File: src/rtl/mem_port_responder_if.sv
// Request/ready bundle between the datapath ports, the responder
// and the single-port data RAM.
interface mem_port_responder_if #(
  parameter int ADDR_W = 14,
  parameter int DATA_W = 10
);
  logic              wr_req;
  logic [ADDR_W-1:0] wr_addr;
  logic [DATA_W-1:0] wr_data;
  logic              wr_ready;
  logic [3:0]        rd_req;
  logic [ADDR_W-1:0] rd_addr1;
  logic [ADDR_W-1:0] rd_addr2;
  logic [ADDR_W-1:0] rd_addr3;
  logic [ADDR_W-1:0] rd_addr4;
  logic [DATA_W-1:0] rd_data1;
  logic [DATA_W-1:0] rd_data2;
  logic [DATA_W-1:0] rd_data3;
  logic [DATA_W-1:0] rd_data4;
  logic [3:0]        rd_ready;
  logic [ADDR_W-1:0] ram_addr;
  logic [DATA_W-1:0] ram_wdata;
  logic              ram_we;
  logic              ram_re;
  logic [DATA_W-1:0] ram_rdata;
  logic              busy;

  modport master (
    output wr_req, wr_addr, wr_data,
    output rd_req, rd_addr1, rd_addr2,
    output rd_addr3, rd_addr4,
    output ram_rdata,
    input  wr_ready, rd_ready,
    input  rd_data1, rd_data2,
    input  rd_data3, rd_data4,
    input  ram_addr, ram_wdata,
    input  ram_we, ram_re, busy
  );

  modport slave (
    input  wr_req, wr_addr, wr_data,
    input  rd_req, rd_addr1, rd_addr2,
    input  rd_addr3, rd_addr4,
    input  ram_rdata,
    output wr_ready, rd_ready,
    output rd_data1, rd_data2,
    output rd_data3, rd_data4,
    output ram_addr, ram_wdata,
    output ram_we, ram_re, busy
  );
endinterface

File: src/rtl/mem_port_responder.sv
// Serializes one write port and four round-robin read ports
// onto a single-port synchronous RAM; the write port has priority.
module mem_port_responder #(
  parameter int ADDR_W = 14,
  parameter int DATA_W = 10
) (
  input  logic                 clk,
  input  logic                 rst,
  mem_port_responder_if.slave  bus
);

  typedef enum logic [1:0] {
    S_IDLE,
    S_ACCESS,
    S_RDONE
  } state_e;

  state_e            state_q, state_d;
  logic [1:0]        rr_q, rr_d;
  logic              gnt_wr_q, gnt_wr_d;
  logic [1:0]        gnt_port_q, gnt_port_d;
  logic [ADDR_W-1:0] ram_addr_q, ram_addr_d;
  logic [DATA_W-1:0] ram_wdata_q, ram_wdata_d;
  logic              ram_we_q, ram_we_d;
  logic              ram_re_q, ram_re_d;
  logic              wr_ready_q, wr_ready_d;
  logic [3:0]        rd_ready_q, rd_ready_d;
  logic [DATA_W-1:0] rd_data_q [4];
  logic [DATA_W-1:0] rd_data_d [4];

  logic [ADDR_W-1:0] rd_addr [4];
  logic              wr_elig;
  logic [3:0]        rd_elig;
  logic              rd_found;
  logic [1:0]        rd_pick;
  logic [1:0]        rd_idx;

  assign rd_addr[0] = bus.rd_addr1;
  assign rd_addr[1] = bus.rd_addr2;
  assign rd_addr[2] = bus.rd_addr3;
  assign rd_addr[3] = bus.rd_addr4;

  // A port seeing its ready this cycle is not re-granted until
  // the requester has had a chance to drop or renew the request.
  assign wr_elig = bus.wr_req & ~wr_ready_q;
  assign rd_elig = bus.rd_req & ~rd_ready_q;

  always_comb begin
    rd_found = 1'b0;
    rd_pick  = rr_q;
    rd_idx   = rr_q;
    for (int i = 0; i < 4; i++) begin
      rd_idx = rr_q + 2'(i);
      if (!rd_found && rd_elig[rd_idx]) begin
        rd_found = 1'b1;
        rd_pick  = rd_idx;
      end
    end
  end

  always_comb begin
    state_d     = state_q;
    rr_d        = rr_q;
    gnt_wr_d    = gnt_wr_q;
    gnt_port_d  = gnt_port_q;
    ram_addr_d  = ram_addr_q;
    ram_wdata_d = ram_wdata_q;
    ram_we_d    = 1'b0;
    ram_re_d    = 1'b0;
    wr_ready_d  = 1'b0;
    rd_ready_d  = 4'b0000;
    for (int i = 0; i < 4; i++) begin
      rd_data_d[i] = rd_data_q[i];
    end
    unique case (state_q)
      S_IDLE: begin
        priority case (1'b1)
          wr_elig: begin
            gnt_wr_d    = 1'b1;
            ram_addr_d  = bus.wr_addr;
            ram_wdata_d = bus.wr_data;
            ram_we_d    = 1'b1;
            state_d     = S_ACCESS;
          end
          rd_found: begin
            gnt_wr_d   = 1'b0;
            gnt_port_d = rd_pick;
            ram_addr_d = rd_addr[rd_pick];
            ram_re_d   = 1'b1;
            state_d    = S_ACCESS;
          end
          default: ;
        endcase
      end
      S_ACCESS: begin
        if (gnt_wr_q) begin
          wr_ready_d = 1'b1;
          state_d    = S_IDLE;
        end else begin
          state_d = S_RDONE;
        end
      end
      S_RDONE: begin
        rd_data_d[gnt_port_q]  = bus.ram_rdata;
        rd_ready_d[gnt_port_q] = 1'b1;
        rr_d    = gnt_port_q + 2'd1;
        state_d = S_IDLE;
      end
      default: state_d = S_IDLE;
    endcase
  end

  always_ff @(posedge clk) begin
    if (rst) begin
      state_q     <= S_IDLE;
      rr_q        <= 2'd0;
      gnt_wr_q    <= 1'b0;
      gnt_port_q  <= 2'd0;
      ram_addr_q  <= '0;
      ram_wdata_q <= '0;
      ram_we_q    <= 1'b0;
      ram_re_q    <= 1'b0;
      wr_ready_q  <= 1'b0;
      rd_ready_q  <= 4'b0000;
      for (int i = 0; i < 4; i++) begin
        rd_data_q[i] <= '0;
      end
    end else begin
      state_q     <= state_d;
      rr_q        <= rr_d;
      gnt_wr_q    <= gnt_wr_d;
      gnt_port_q  <= gnt_port_d;
      ram_addr_q  <= ram_addr_d;
      ram_wdata_q <= ram_wdata_d;
      ram_we_q    <= ram_we_d;
      ram_re_q    <= ram_re_d;
      wr_ready_q  <= wr_ready_d;
      rd_ready_q  <= rd_ready_d;
      for (int i = 0; i < 4; i++) begin
        rd_data_q[i] <= rd_data_d[i];
      end
    end
  end

  assign bus.wr_ready  = wr_ready_q;
  assign bus.rd_ready  = rd_ready_q;
  assign bus.rd_data1  = rd_data_q[0];
  assign bus.rd_data2  = rd_data_q[1];
  assign bus.rd_data3  = rd_data_q[2];
  assign bus.rd_data4  = rd_data_q[3];
  assign bus.ram_addr  = ram_addr_q;
  assign bus.ram_wdata = ram_wdata_q;
  assign bus.ram_we    = ram_we_q;
  assign bus.ram_re    = ram_re_q;
  assign bus.busy      = (state_q != S_IDLE)
                       | bus.wr_req
                       | (|bus.rd_req);

endmodule

File: src/flat_wrapper.sv
// flat-port wrapper written by rule: the top's interface ports become plain ports
module mem_port_responder_flat 
#(
  parameter int ADDR_W = 14,
  parameter int DATA_W = 10
)
  (clk, rst, bus_wr_req, bus_wr_addr, bus_wr_data, bus_rd_req, bus_rd_addr1, bus_rd_addr2, bus_rd_addr3, bus_rd_addr4, bus_ram_rdata, bus_wr_ready, bus_rd_ready, bus_rd_data1, bus_rd_data2, bus_rd_data3, bus_rd_data4, bus_ram_addr, bus_ram_wdata, bus_ram_we, bus_ram_re, bus_busy);
  mem_port_responder_if #(.ADDR_W(ADDR_W), .DATA_W(DATA_W)) bus_i ();
  input  logic clk;
  input  logic rst;
  input wire logic [$bits(bus_i.wr_req)-1:0] bus_wr_req;
  input wire logic [$bits(bus_i.wr_addr)-1:0] bus_wr_addr;
  input wire logic [$bits(bus_i.wr_data)-1:0] bus_wr_data;
  input wire logic [$bits(bus_i.rd_req)-1:0] bus_rd_req;
  input wire logic [$bits(bus_i.rd_addr1)-1:0] bus_rd_addr1;
  input wire logic [$bits(bus_i.rd_addr2)-1:0] bus_rd_addr2;
  input wire logic [$bits(bus_i.rd_addr3)-1:0] bus_rd_addr3;
  input wire logic [$bits(bus_i.rd_addr4)-1:0] bus_rd_addr4;
  input wire logic [$bits(bus_i.ram_rdata)-1:0] bus_ram_rdata;
  output wire logic [$bits(bus_i.wr_ready)-1:0] bus_wr_ready;
  output wire logic [$bits(bus_i.rd_ready)-1:0] bus_rd_ready;
  output wire logic [$bits(bus_i.rd_data1)-1:0] bus_rd_data1;
  output wire logic [$bits(bus_i.rd_data2)-1:0] bus_rd_data2;
  output wire logic [$bits(bus_i.rd_data3)-1:0] bus_rd_data3;
  output wire logic [$bits(bus_i.rd_data4)-1:0] bus_rd_data4;
  output wire logic [$bits(bus_i.ram_addr)-1:0] bus_ram_addr;
  output wire logic [$bits(bus_i.ram_wdata)-1:0] bus_ram_wdata;
  output wire logic [$bits(bus_i.ram_we)-1:0] bus_ram_we;
  output wire logic [$bits(bus_i.ram_re)-1:0] bus_ram_re;
  output wire logic [$bits(bus_i.busy)-1:0] bus_busy;
  assign bus_i.wr_req = bus_wr_req;
  assign bus_i.wr_addr = bus_wr_addr;
  assign bus_i.wr_data = bus_wr_data;
  assign bus_i.rd_req = bus_rd_req;
  assign bus_i.rd_addr1 = bus_rd_addr1;
  assign bus_i.rd_addr2 = bus_rd_addr2;
  assign bus_i.rd_addr3 = bus_rd_addr3;
  assign bus_i.rd_addr4 = bus_rd_addr4;
  assign bus_i.ram_rdata = bus_ram_rdata;
  assign bus_wr_ready = bus_i.wr_ready;
  assign bus_rd_ready = bus_i.rd_ready;
  assign bus_rd_data1 = bus_i.rd_data1;
  assign bus_rd_data2 = bus_i.rd_data2;
  assign bus_rd_data3 = bus_i.rd_data3;
  assign bus_rd_data4 = bus_i.rd_data4;
  assign bus_ram_addr = bus_i.ram_addr;
  assign bus_ram_wdata = bus_i.ram_wdata;
  assign bus_ram_we = bus_i.ram_we;
  assign bus_ram_re = bus_i.ram_re;
  assign bus_busy = bus_i.busy;
  mem_port_responder #(.ADDR_W(ADDR_W), .DATA_W(DATA_W)) u_core (.clk(clk), .rst(rst), .bus(bus_i));
endmodule
File: config.mk
export PLATFORM = ihp-sg13g2
export DESIGN_NAME = mem_port_responder_flat
export DESIGN_NICKNAME = d
export VERILOG_FILES = /design/src/rtl/mem_port_responder_if.sv /design/src/rtl/mem_port_responder.sv /design/src/flat_wrapper.sv
export SDC_FILE = /design/constraint.sdc
export NUM_CORES = 1
export LEC_CHECK = 0
export ABC_AREA = 1
export ABC_CLOCK_PERIOD_IN_PS = 1600
export BUFFER_PORTS_ARGS = -buffer_cell sg13g2_buf_2
export CORE_MARGIN = 20
export CORE_UTILIZATION = 45
export CTS_CLUSTER_SIZE = 7
export DETAILED_ROUTE_END_ITERATION = 10
export PLACE_DENSITY = 0.76
export SYNTH_ARGS = -nofsm -noshare
export SYNTH_HDL_FRONTEND = slang
export SYNTH_SLANG_ARGS = --single-unit
File: constraint.sdc
create_clock -name clk -period 1.6 [get_ports clk]
set_clock_uncertainty 0.2 [all_clocks]
set_input_delay 0.08 -clock clk [delete_from_list [all_inputs] [get_ports clk]]
set_output_delay 0.08 -clock clk [all_outputs]
set_load 0.01 [all_outputs]
### Word level (Yosys, flattened, before mapping)

Memory sizes are Yosys's and may differ from the RTL's.
Cells that the tools add are included.

| word-level totals | value |
|---|---|
| register bits | 38 |
| bits in latches | 0 |
| bits in writable memories | 40 |
| ROM bits | 0 |
| word-level logic and storage cells | 104 |
| memories | 1 |

Memory list:

| name | words | bits a word | read ports | clocked after Yosys merged registers in | write ports | line | text |
|---|---|---|---|---|---|---|---|
| u_core.rd_data_q | 4 | 10 | 4 | 0 | 4 | mem_port_responder.sv:28 | `logic [DATA_W-1:0] rd_data_q [4];` |

| operators by class | value |
|---|---|
| add/subtract/negate cells | 4 |
| multiply operators | 0 |
| divide/modulo/power cells | 0 |
| $lt $le $gt $ge | 9 |
| eq/ne operators | 3 |
| shifts and indexed selects | 0 |
| mux-type cells | 42 |
| bitwise operators | 16 |
| reduce and logical (&&, ||, !) cells | 19 |

Operators by type and width:

| cell | number |
|---|---|
| 14-bit 2-to-1 mux | 4 |
| 10-bit 2-to-1 mux | 5 |
| 40-bit bitwise mux | 1 |
| 40-bit 2-to-1 mux | 1 |
| 14-bit binary-select mux with 2-bit select | 1 |
| 10-bit demux with 2-bit select | 1 |
| 1-bit 2-to-1 mux | 17 |
| 2-bit by 3-bit less-than comparator with 1-bit output (second input constant) | 5 |
| 2-bit 2-to-1 mux | 6 |
| 1-bit binary-select mux with 2-bit select | 4 |
| 3-bit >= comparator (second input constant) | 2 |
| 2-bit NOT with 3-bit output | 2 |
| 1-bit OR | 6 |
| 2-bit OR reduction | 3 |
| 1-bit logical AND | 5 |
| 1-bit NOT | 5 |
| 2-bit by 1-bit adder with 2-bit output (second input constant) | 2 |
| 2-bit adder (second input constant) | 2 |
| 4-bit bitwise AND | 1 |
| 4-bit NOT | 1 |
| 2-bit case mux with 2 select lines | 1 |
| 2-bit AND reduction | 2 |
| 2-bit nonzero test | 2 |
| 4-bit OR reduction | 1 |
| 11 further kinds | 13 |

### Longest topological paths before layout

Gate-level depths: netlist (run 1).

| depth | value |
|---|---|
| depth after elaboration | 20 |
| mapped depth | 17 |
| depth with buffers taken out | 15 |

### Least setup slack after synthesis (run 1)

No wires, ideal clock.

| timing path | value |
|---|---|
| path kind | reg2reg |
| from | reg u_core.rr_q[0] |
| to | reg u_core.ram_addr_q[4] (netlist: u_core.bus.ram_addr[4]) |
| arrival | 1432 ps |
| required time | 1273 ps |
| slack | -159 ps |
| stages on the path, launching flop included | 17 |
| cell sequence | dfrbpq_1 -> buf_16 -> xnor2_1 -> inv_2 -> nand2_2 -> nand2_2 -> nor2_2 -> nand3_1 -> nand3_1 -> buf_8 -> nand2_2 -> buf_8 -> nand2b_2 -> nand3_1 -> nand3_1 -> nand2_2 -> a21oi_2 |

| on the way | value |
|---|---|
| word-level cells in the longest chain between the ends | 18 |
| elaborated cells between the ends (all ways) | 32 |
| classes of those cells | add/sub (3); mux (20); bitwise (1); reduce/logical (8) |

RTL lines:

| item | line | text |
|---|---|---|
| start: declaration | mem_port_responder.sv:19 | `logic [1:0] rr_q, rr_d;` |
| start signal: assignment | mem_port_responder.sv:130 | `rr_q <= rr_d;` |
| parallel branches: the longest is 18 deep, another holds 2-bit by 1-bit adder with 2-bit output | -- |  |
| end signal: assignment | mem_port_responder.sv:133 | `ram_addr_q <= ram_addr_d;` |
| end: declaration | mem_port_responder.sv:22 | `logic [ADDR_W-1:0] ram_addr_q, ram_addr_d;` |

Several ways; the timed one is not identified. The select of a mux whose other input is x is not followed.
A chain may end at the register's enable or synchronous reset.

### Final worst setup path (run 1)

| timing path | value |
|---|---|
| from | reg u_core.rr_q[0] |
| to | reg u_core.ram_addr_q[9] (netlist: u_core.bus.ram_addr[9]) |

The elaborated chain is that of the path after synthesis.

==> results of run 1 <==
[layout make-up]
class                   instances  area (µm²)  area share, %
repair buffers                365        4040           31.7
flip-flops and latches         78        3820           30.0
multi-input cells             337        3290           25.8
tie cells                      78         566           4.44
inverters                      96         528           4.14
clock buffers                  30         486           3.82
clock inverters                 2        10.9         0.0854
[registers in the layout, summed over array words and instances (netlist names)]
register,cells
u_core.rr_q,2
u_core.state_q,2
u_core.bus.wr_ready,1
u_core.bus.ram_wdata,10
u_core.bus.rd_ready,4
u_core.bus.ram_we,1
u_core.bus.ram_re,1
u_core.bus.ram_addr,14
u_core.gnt_wr_q,1
u_core.rd_data_q,40
u_core.gnt_port_q,2
[layer usage]
metal	global-route usage, %	vias to the layer above	share of wire (%)
Metal3	13.7	316	36
Metal1	-	2626	-
Metal5	0	-	0
Metal4	2.34	0	10
Metal2	29.3	2422	53
[worst paths after layout]
| path | endpoint | slack [ns] | depth (start not counted) |
|---|---|---|---|
| worst max-delay path | u_core.bus.ram_addr[9] | -0.31 | 17 |
| worst min-delay path | u_core.bus.rd_ready[3] | 0.07 | 3 |
| worst max register to register | u_core.bus.ram_addr[9] | -0.31 | 17 |
| worst min register to register | u_core.state_q[1] | 0.08 | 1 |
[kinds of logic after synthesis]
logic type	share of synthesized area, %
and+or+nand+nor	23.1
buffers and inverters	12.0
xor gates and xnor gates	0.181
DFF	47.7
muxes	0.226
AOI/OAI and AO/OA	16.7
other	0.0906
[cells in the final DEF (no fill, tap or decap), types with 12 or more instances in the layout]
| master | count |
|---|---|
| sg13g2_a21o_1 | 14 |
| sg13g2_a21oi_1 | 56 |
| sg13g2_a21oi_2 | 12 |
| sg13g2_buf_1 | 83 |
| sg13g2_buf_2 | 188 |
| sg13g2_buf_8 | 28 |
| sg13g2_dfrbpq_1 | 77 |
| sg13g2_dlygate4sd3_1 | 92 |
| sg13g2_inv_1 | 95 |
| sg13g2_nand2_1 | 31 |
| sg13g2_nand2_2 | 27 |
| sg13g2_nand2b_2 | 19 |
| sg13g2_nand3_1 | 89 |
| sg13g2_nor2_1 | 13 |
| sg13g2_o21ai_1 | 53 |
| sg13g2_tiehi | 78 |
[worst min-delay path: cells and delay by family]
| kind | cells | cell delay, ns |
|---|---|---|
| buf+inv | 2 | 0.45 |
| simple gates | 1 | 0.04 |
[timing repair]
action                     4_1_cts  5_1_grt
setup endpoints to repair       18       19
pin swaps                       15       15
hold buffers                    92        0
hold endpoints to repair        74        0
setup buffers                   14        5
gates resized for setup         17       15
[power groups by stage]
stage / combinational (mW) / sequential, mW / clock [mW]
2_1_floorplan: 0.647 / 2.92 / 0
3_3_place_gp: 1.07 / 2.90 / 0
3_5_place_dp: 1.10 / 2.91 / 0
4_1_cts: 1.31 / 2.88 / 1.41
5_1_grt: 1.53 / 2.89 / 1.47
6_report: 1.42 / 2.88 / 1.37
[stage by stage]
stage	util, %	cells	instance area (µm²)	setup TNS [ns]	setup WS [ns]
2_1_floorplan	-	626	8570	-1.52	-0.133
3_3_place_gp	61.3	845	10500	-1.96	-0.161
3_5_place_dp	61.3	845	10500	-3.61	-0.281
4_1_cts	74.1	982	12700	-2.10	-0.172
5_1_grt	74.6	986	12700	-5.80	-0.419
6_report	74.6	986	12700	-4.06	-0.305
==> impl_metrics.ini, run 1 <==
[run_status]
result_of_the_run = complete, but fails checks
violations = max-fanout violations, negative setup slack

[route]
metal3_wirelength_um = 8940
detailed_route_drc_error_count = 0
metal4_wirelength_um = 2560
avgViaCountPerCell = 5.44
wire_per_inst_um = 24.9
vias = 5364
drt_iter0_drc = 255
wl_um = 24600
antenna_violating_nets_post_route = 0
detail_route.first_pass.iterations = 5
wl_metal2_um = 13100

[floorplan]
design.die.area_mm2 = 0.0301
coreArea_mm2 = 0.0171
die_height_um = 173
die_width_um = 173
rows = 34
io_pins = 169
start_util_pct = 46.9
num_tap_cells = 0

[critical_path]
critPathMaxStageDelay_ns = 0.21
path_cells = buf_8, nand3_1, nand2_2, nand2_1, nand2_1, nor2_2, buf_2, nand2_2, nand3_1, nand2_1, nor2b_2, nor2b_2, buf_8, nand3_1, nand3_1, nand2_2, a21oi_2
cpMostUsedCell = sg13g2_nand3_1
worstPathArrival_ns = 1.90
crit_type = reg2reg
cp_slowest_cell = sg13g2_dfrbpq_2
cp.required_ns = 1.60
critical_path_maximum_fanout = 8
critical_path_buf_inv_count = 3
worst_setup_ep_type = register
critPathTopFamily = simple AND/OR/NAND/NOR gates
critical_path_source_type = register
r2r-start = u_core.rr_q[0]
critical_path.startpoint = u_core.rr_q[0]

[timing]
rsz_0062_raised_after_global_routing = true
report.final.slew_viol_count = 0
worst_pin_slew_ns = 0.347
drv_fanout = 1
timing.final.crit_share_pct = 119
min_period_ns = 1.91
finalHoldViolCount = 0
final_critical_path_setup_slack_ns = -0.305
fin_hold_ws_ns = 0.0680
max_slew_margin_pct = 86.2
setup_viol = 16
fmax_mhz = 525

[yosys]
netlist.area_leader.share_pct = 47.7
synth_area_per_cell_um2 = 14.6
synth-seq-area-share_pct = 47.7
leading_cell_types_by_total_area_after_synthesis = sg13g2_dfrbpq_1 (48%), sg13g2_nand3_1 (10%), sg13g2_a21oi_1 (6.6%), sg13g2_inv_1 (6.4%), sg13g2_o21ai_1 (6.0%)
postSynthCellCount = 549
most_used_flip_flop_cell_after_synthesis = sg13g2_dfrbpq_1
synth_largest_area_cell = sg13g2_dfrbpq_1
synth_seq_cells = 78
syn-cell-area_mm2 = 0.00801
synth_common_cells = sg13g2_inv_1 (94), sg13g2_nand3_1 (89), sg13g2_dfrbpq_1 (78), sg13g2_a21oi_1 (58), sg13g2_o21ai_1 (53)
synth_cell_types = 29
ys_warn_count = 1
yosys.cell_count.top_type = sg13g2_inv_1

[finish]
fin_nets = 1070
post_route_cells_drive_above_1_share_pct = 29.1
n_antenna_cell = 0
areaGrowthSynthToFinish_pct = 59.0
fill_cells = 734

[pwr]
seq_power_share_pct = 50.8
power.share.clock_pct = 24.2
p_leak_nw = 384
power_per_cell_area_mw_per_mm2 = 445
switching_share_pct = 22.9
totalPowerFinal_mw = 5.67
p_comb_share_pct = 25.0
net-switching-power_mw = 1.30
internal_dissipation_mw = 4.37
vdd.ir_drop.worst_mv = 9.02

[clocking]
cts.reportedPaths.clkPinSlew_ns = 0.03
tritoncts.num_buffers = 17
clock_tree.root_cell = sg13g2_buf_4
clock_tree.buffer_depth = 2
clock-sinks = 78
htree_levels = 4
worst_skew_pair.late_latency_ns = 0.33
cts_tree = done

[place]
number_of_port_buffers = 168
place.gp.congestion = 0.573
hpwlAfterDp_um = 17000

[min_path]
worstHoldStart = rst
hold_class = in2reg

[grt]
via_count_of_the_first_global_routing_pass = 5319
grt_use_total_pct = 10.8
antenna_found_initial = 0
grt_overflow = 0
grt_pass1_wl_um = 36800
grt_max_degree = 17

[job]
cap_violations = 0
Note: power is estimated with default switching activity, not from simulation.
==> run 2, diff against run 1 <==
Settings changed: ABC_AREA 1 to not set, BUFFER_PORTS_ARGS -buffer_cell sg13g2_buf_2 to -buffer_cell sg13g2_buf_4, PLACE_DENSITY 0.76 to 0.77.
==> impl_metrics.ini, run 2 <==
[pwr]
power_per_cell_area_mw_per_mm2 = 391
vdd.ir_drop.worst_mv = 8.59
p_leak_nw = 345

[route]
wl_um = 24400
avgViaCountPerCell = 5.68
drt_iter0_drc = 330
detailed_route_drc_error_count = 0
detail_route.first_pass.iterations = 5
antenna_violating_nets_post_route = 0
wire_per_inst_um = 28.2
vias = 4910

[floorplan]
io_pins = 169
die_height_um = 169
rows = 33
design.die.area_mm2 = 0.0287
coreArea_mm2 = 0.0161
start_util_pct = 46.8
num_tap_cells = 0
die_width_um = 169

[grt]
grt_max_degree = 17
grt_pass1_wl_um = 36500
grt_use_total_pct = 11.5
antenna_found_initial = 0
grt_overflow = 0
via_count_of_the_first_global_routing_pass = 4965

[yosys]
synth-simple-area-share_pct = 16.9
synth-seq-area-share_pct = 50.6
synth-compound-area-share_pct = 25.0
synth.mux.area_fraction_pct = 0.241
postSynthCellCount = 489
yosys.cell_count.top_type = sg13g2_nand2_1
syn-cell-area_mm2 = 0.00754
netlist.area_leader.share_pct = 50.6
synth_seq_cells = 78
synth_common_cells = sg13g2_nand2_1 (107), sg13g2_a21oi_1 (95), sg13g2_dfrbpq_1 (78), sg13g2_o21ai_1 (44)
ys_warn_count = 1
synth-xor-area-share_pct = 0.192
synth_cell_types = 29
combinational_family_with_the_most_area_after_synthesis = compound AO/OA/AOI/OAI gates
synth_area_per_cell_um2 = 15.4
synth_largest_area_cell = sg13g2_dfrbpq_1
leading_cell_types_by_total_area_after_synthesis = sg13g2_dfrbpq_1 (51%), sg13g2_a21oi_1 (11%), sg13g2_nand2_1 (10%), sg13g2_o21ai_1 (5.3%), sg13g2_a21o_1 (4.9%)
most_used_flip_flop_cell_after_synthesis = sg13g2_dfrbpq_1

[critical_path]
cp_slowest_cell = sg13g2_dfrbpq_1
critical_path_maximum_fanout = 8
critical_path_source_type = register
critical_path.startpoint = u_core.bus.rd_ready[2]
critPathMaxStageDelay_ns = 0.21
worstPathArrival_ns = 1.53
worst_setup_ep_type = register
r2r_end = u_core.bus.ram_addr[5]
reg2reg_setup_slack_ns = 0.06
worst_setup_path_endpoint = u_core.bus.ram_addr[5]
worst_r2r_path_depth = 8
cp.required_ns = 1.59
r2r-start = u_core.bus.rd_ready[2]
crit_type = reg2reg
path_cells = nand2b_2, nand3b_1, nand2_2, buf_4, buf_2, a21o_1, o21ai_1, a221oi_1

[timing]
rsz_0062_raised_after_global_routing = true
fmax_mhz = 651
drv_fanout = 1
setup_tns_ns = 0
worst_pin_slew_ns = 0.223
report.final.slew_viol_count = 0
min_period_ns = 1.54
timing.final.crit_share_pct = 96.0
final_critical_path_setup_slack_ns = 0.0632
finalHoldViolCount = 0
setup_viol = 0
max_slew_margin_pct = 91.1

[finish]
regArea_mm2 = 0.00382
post_route_cells_drive_above_1_share_pct = 25.5
layout.cells.most_common_list = sg13g2_buf_4 (173), sg13g2_nand2_1 (106), sg13g2_dlygate4sd3_1 (95)
fill_cells = 610
max_ffs_per_register = 40
regMostFlops = u_core.rd_data_q
n_antenna_cell = 0
post-route-util_pct = 78.7
multi_input_area_mm2 = 0.00322
layout_commonest_cell = sg13g2_buf_4
fin_nets = 961
areaGrowthSynthToFinish_pct = 68.0

[clocking]
clock_tree.buffer_depth = 2
cts_tree = done
cts.reportedPaths.clkPinSlew_ns = 0.03
worst_skew_pair.late_latency_ns = 0.33
tritoncts.num_buffers = 17
clock_tree.root_cell = sg13g2_buf_4
clock-sinks = 78
htree_levels = 4

[place]
hpwlAfterDp_um = 16800
detailedPlace.worstSlack_ns = 0.0707
number_of_port_buffers = 168
place.gp.congestion = 0.574

[run_status]
result_of_the_run = complete, but fails checks
violations = max-fanout violations

[min_path]
timing.hold.worst_path_depth = 7
hold_class = in2reg

[job]
cap_violations = 0
## run 2: changes by cell type after synthesis, moves of 7 or more
cell             delta
sg13g2_a21o_1      +15
sg13g2_nand3_1     -88
sg13g2_a21oi_1     +37
sg13g2_nand2_2     -17
sg13g2_nand2b_2    -19
sg13g2_buf_2        +7
sg13g2_nand2_1     +66
sg13g2_a221oi_1    +15
sg13g2_o21ai_1      -9
sg13g2_inv_1       -74
sg13g2_a21oi_2      -8
## run 2: cell families (layout without fill, tap and decap cells)
logic type	Yosys count	after routing
buffers and inverters	63	361
other	1	78
AND/OR/NAND/NOR	159	159
flip-flops	78	78
XOR/XNOR	1	1
AO/OA/AOI/OAI	186	186
multiplexers	1	1
## run 2: per-stage QoR
step | hold slack [ns] | cells | total power, mW | instance area, µm²
floorplan | -0.0142 | 566 | 3.15 | 8100
global placement | 0.0498 | 742 | 3.47 | 10600
detailed placement | 0.0543 | 742 | 3.49 | 10600
CTS | 0.00887 | 856 | 4.91 | 12500
global route | 0.0271 | 864 | 5.11 | 12700
finish | 0.0199 | 864 | 4.95 | 12700
## run 2: worst min-delay path by stage
stage	slack, ns	endpoint	startpoint
after detailed placement	0.05	u_core.bus.ram_wdata[6]	bus_wr_data[6]
after CTS	0.009	u_core.gnt_wr_q	bus_rd_req[1]
final	0.02	u_core.gnt_port_q[1]	bus_rd_req[3]
after floorplan	-0.01	u_core.bus.ram_wdata[0]	bus_wr_data[0]
after global placement	0.05	u_core.state_q[1]	u_core.gnt_wr_q
after global routing	0.03	u_core.gnt_port_q[1]	bus_rd_req[3]
## run 2: per-layer routing
layer	GRT usage, %	vias up	routed length, µm
Metal5	0	-	0
Metal3	14.4	277	8790
Metal4	1.61	0	2350
Metal1	-	2401	-
Metal2	32.6	2232	13300
## run 2: where the power goes
group / internal, mW / switching, mW
logic: 0.473 / 0.387
registers: 2.76 / 0.0567
clock network: 0.756 / 0.522
## run 2: worst max-delay path, delay by kind of cell, from the launching register on
kind,cells,cell delay (ns)
AO/OA/AOI/OAI,3,0.36
buffers and inverters,2,0.27
flip-flops,1,0.21
AND/OR/NAND/NOR,3,0.36
## run 2: timing repair
action,CTS,global route
endpoints found under the setup margin,0,16
setup buffers,0,8
gates resized for setup,0,18
hold endpoints to repair,69,0
hold buffers,95,0
## run 2: cell type report
class / count / share of cell area, %
Timing Repair Buffer: 322 / 35.9
Tie cell: 78 / 4.47
Inverter: 20 / 0.859
Sequential cell: 78 / 30.2
Clock buffer: 17 / 3.09
Multi-Input combinational cell: 347 / 25.4
Clock inverter: 2 / 0.0859
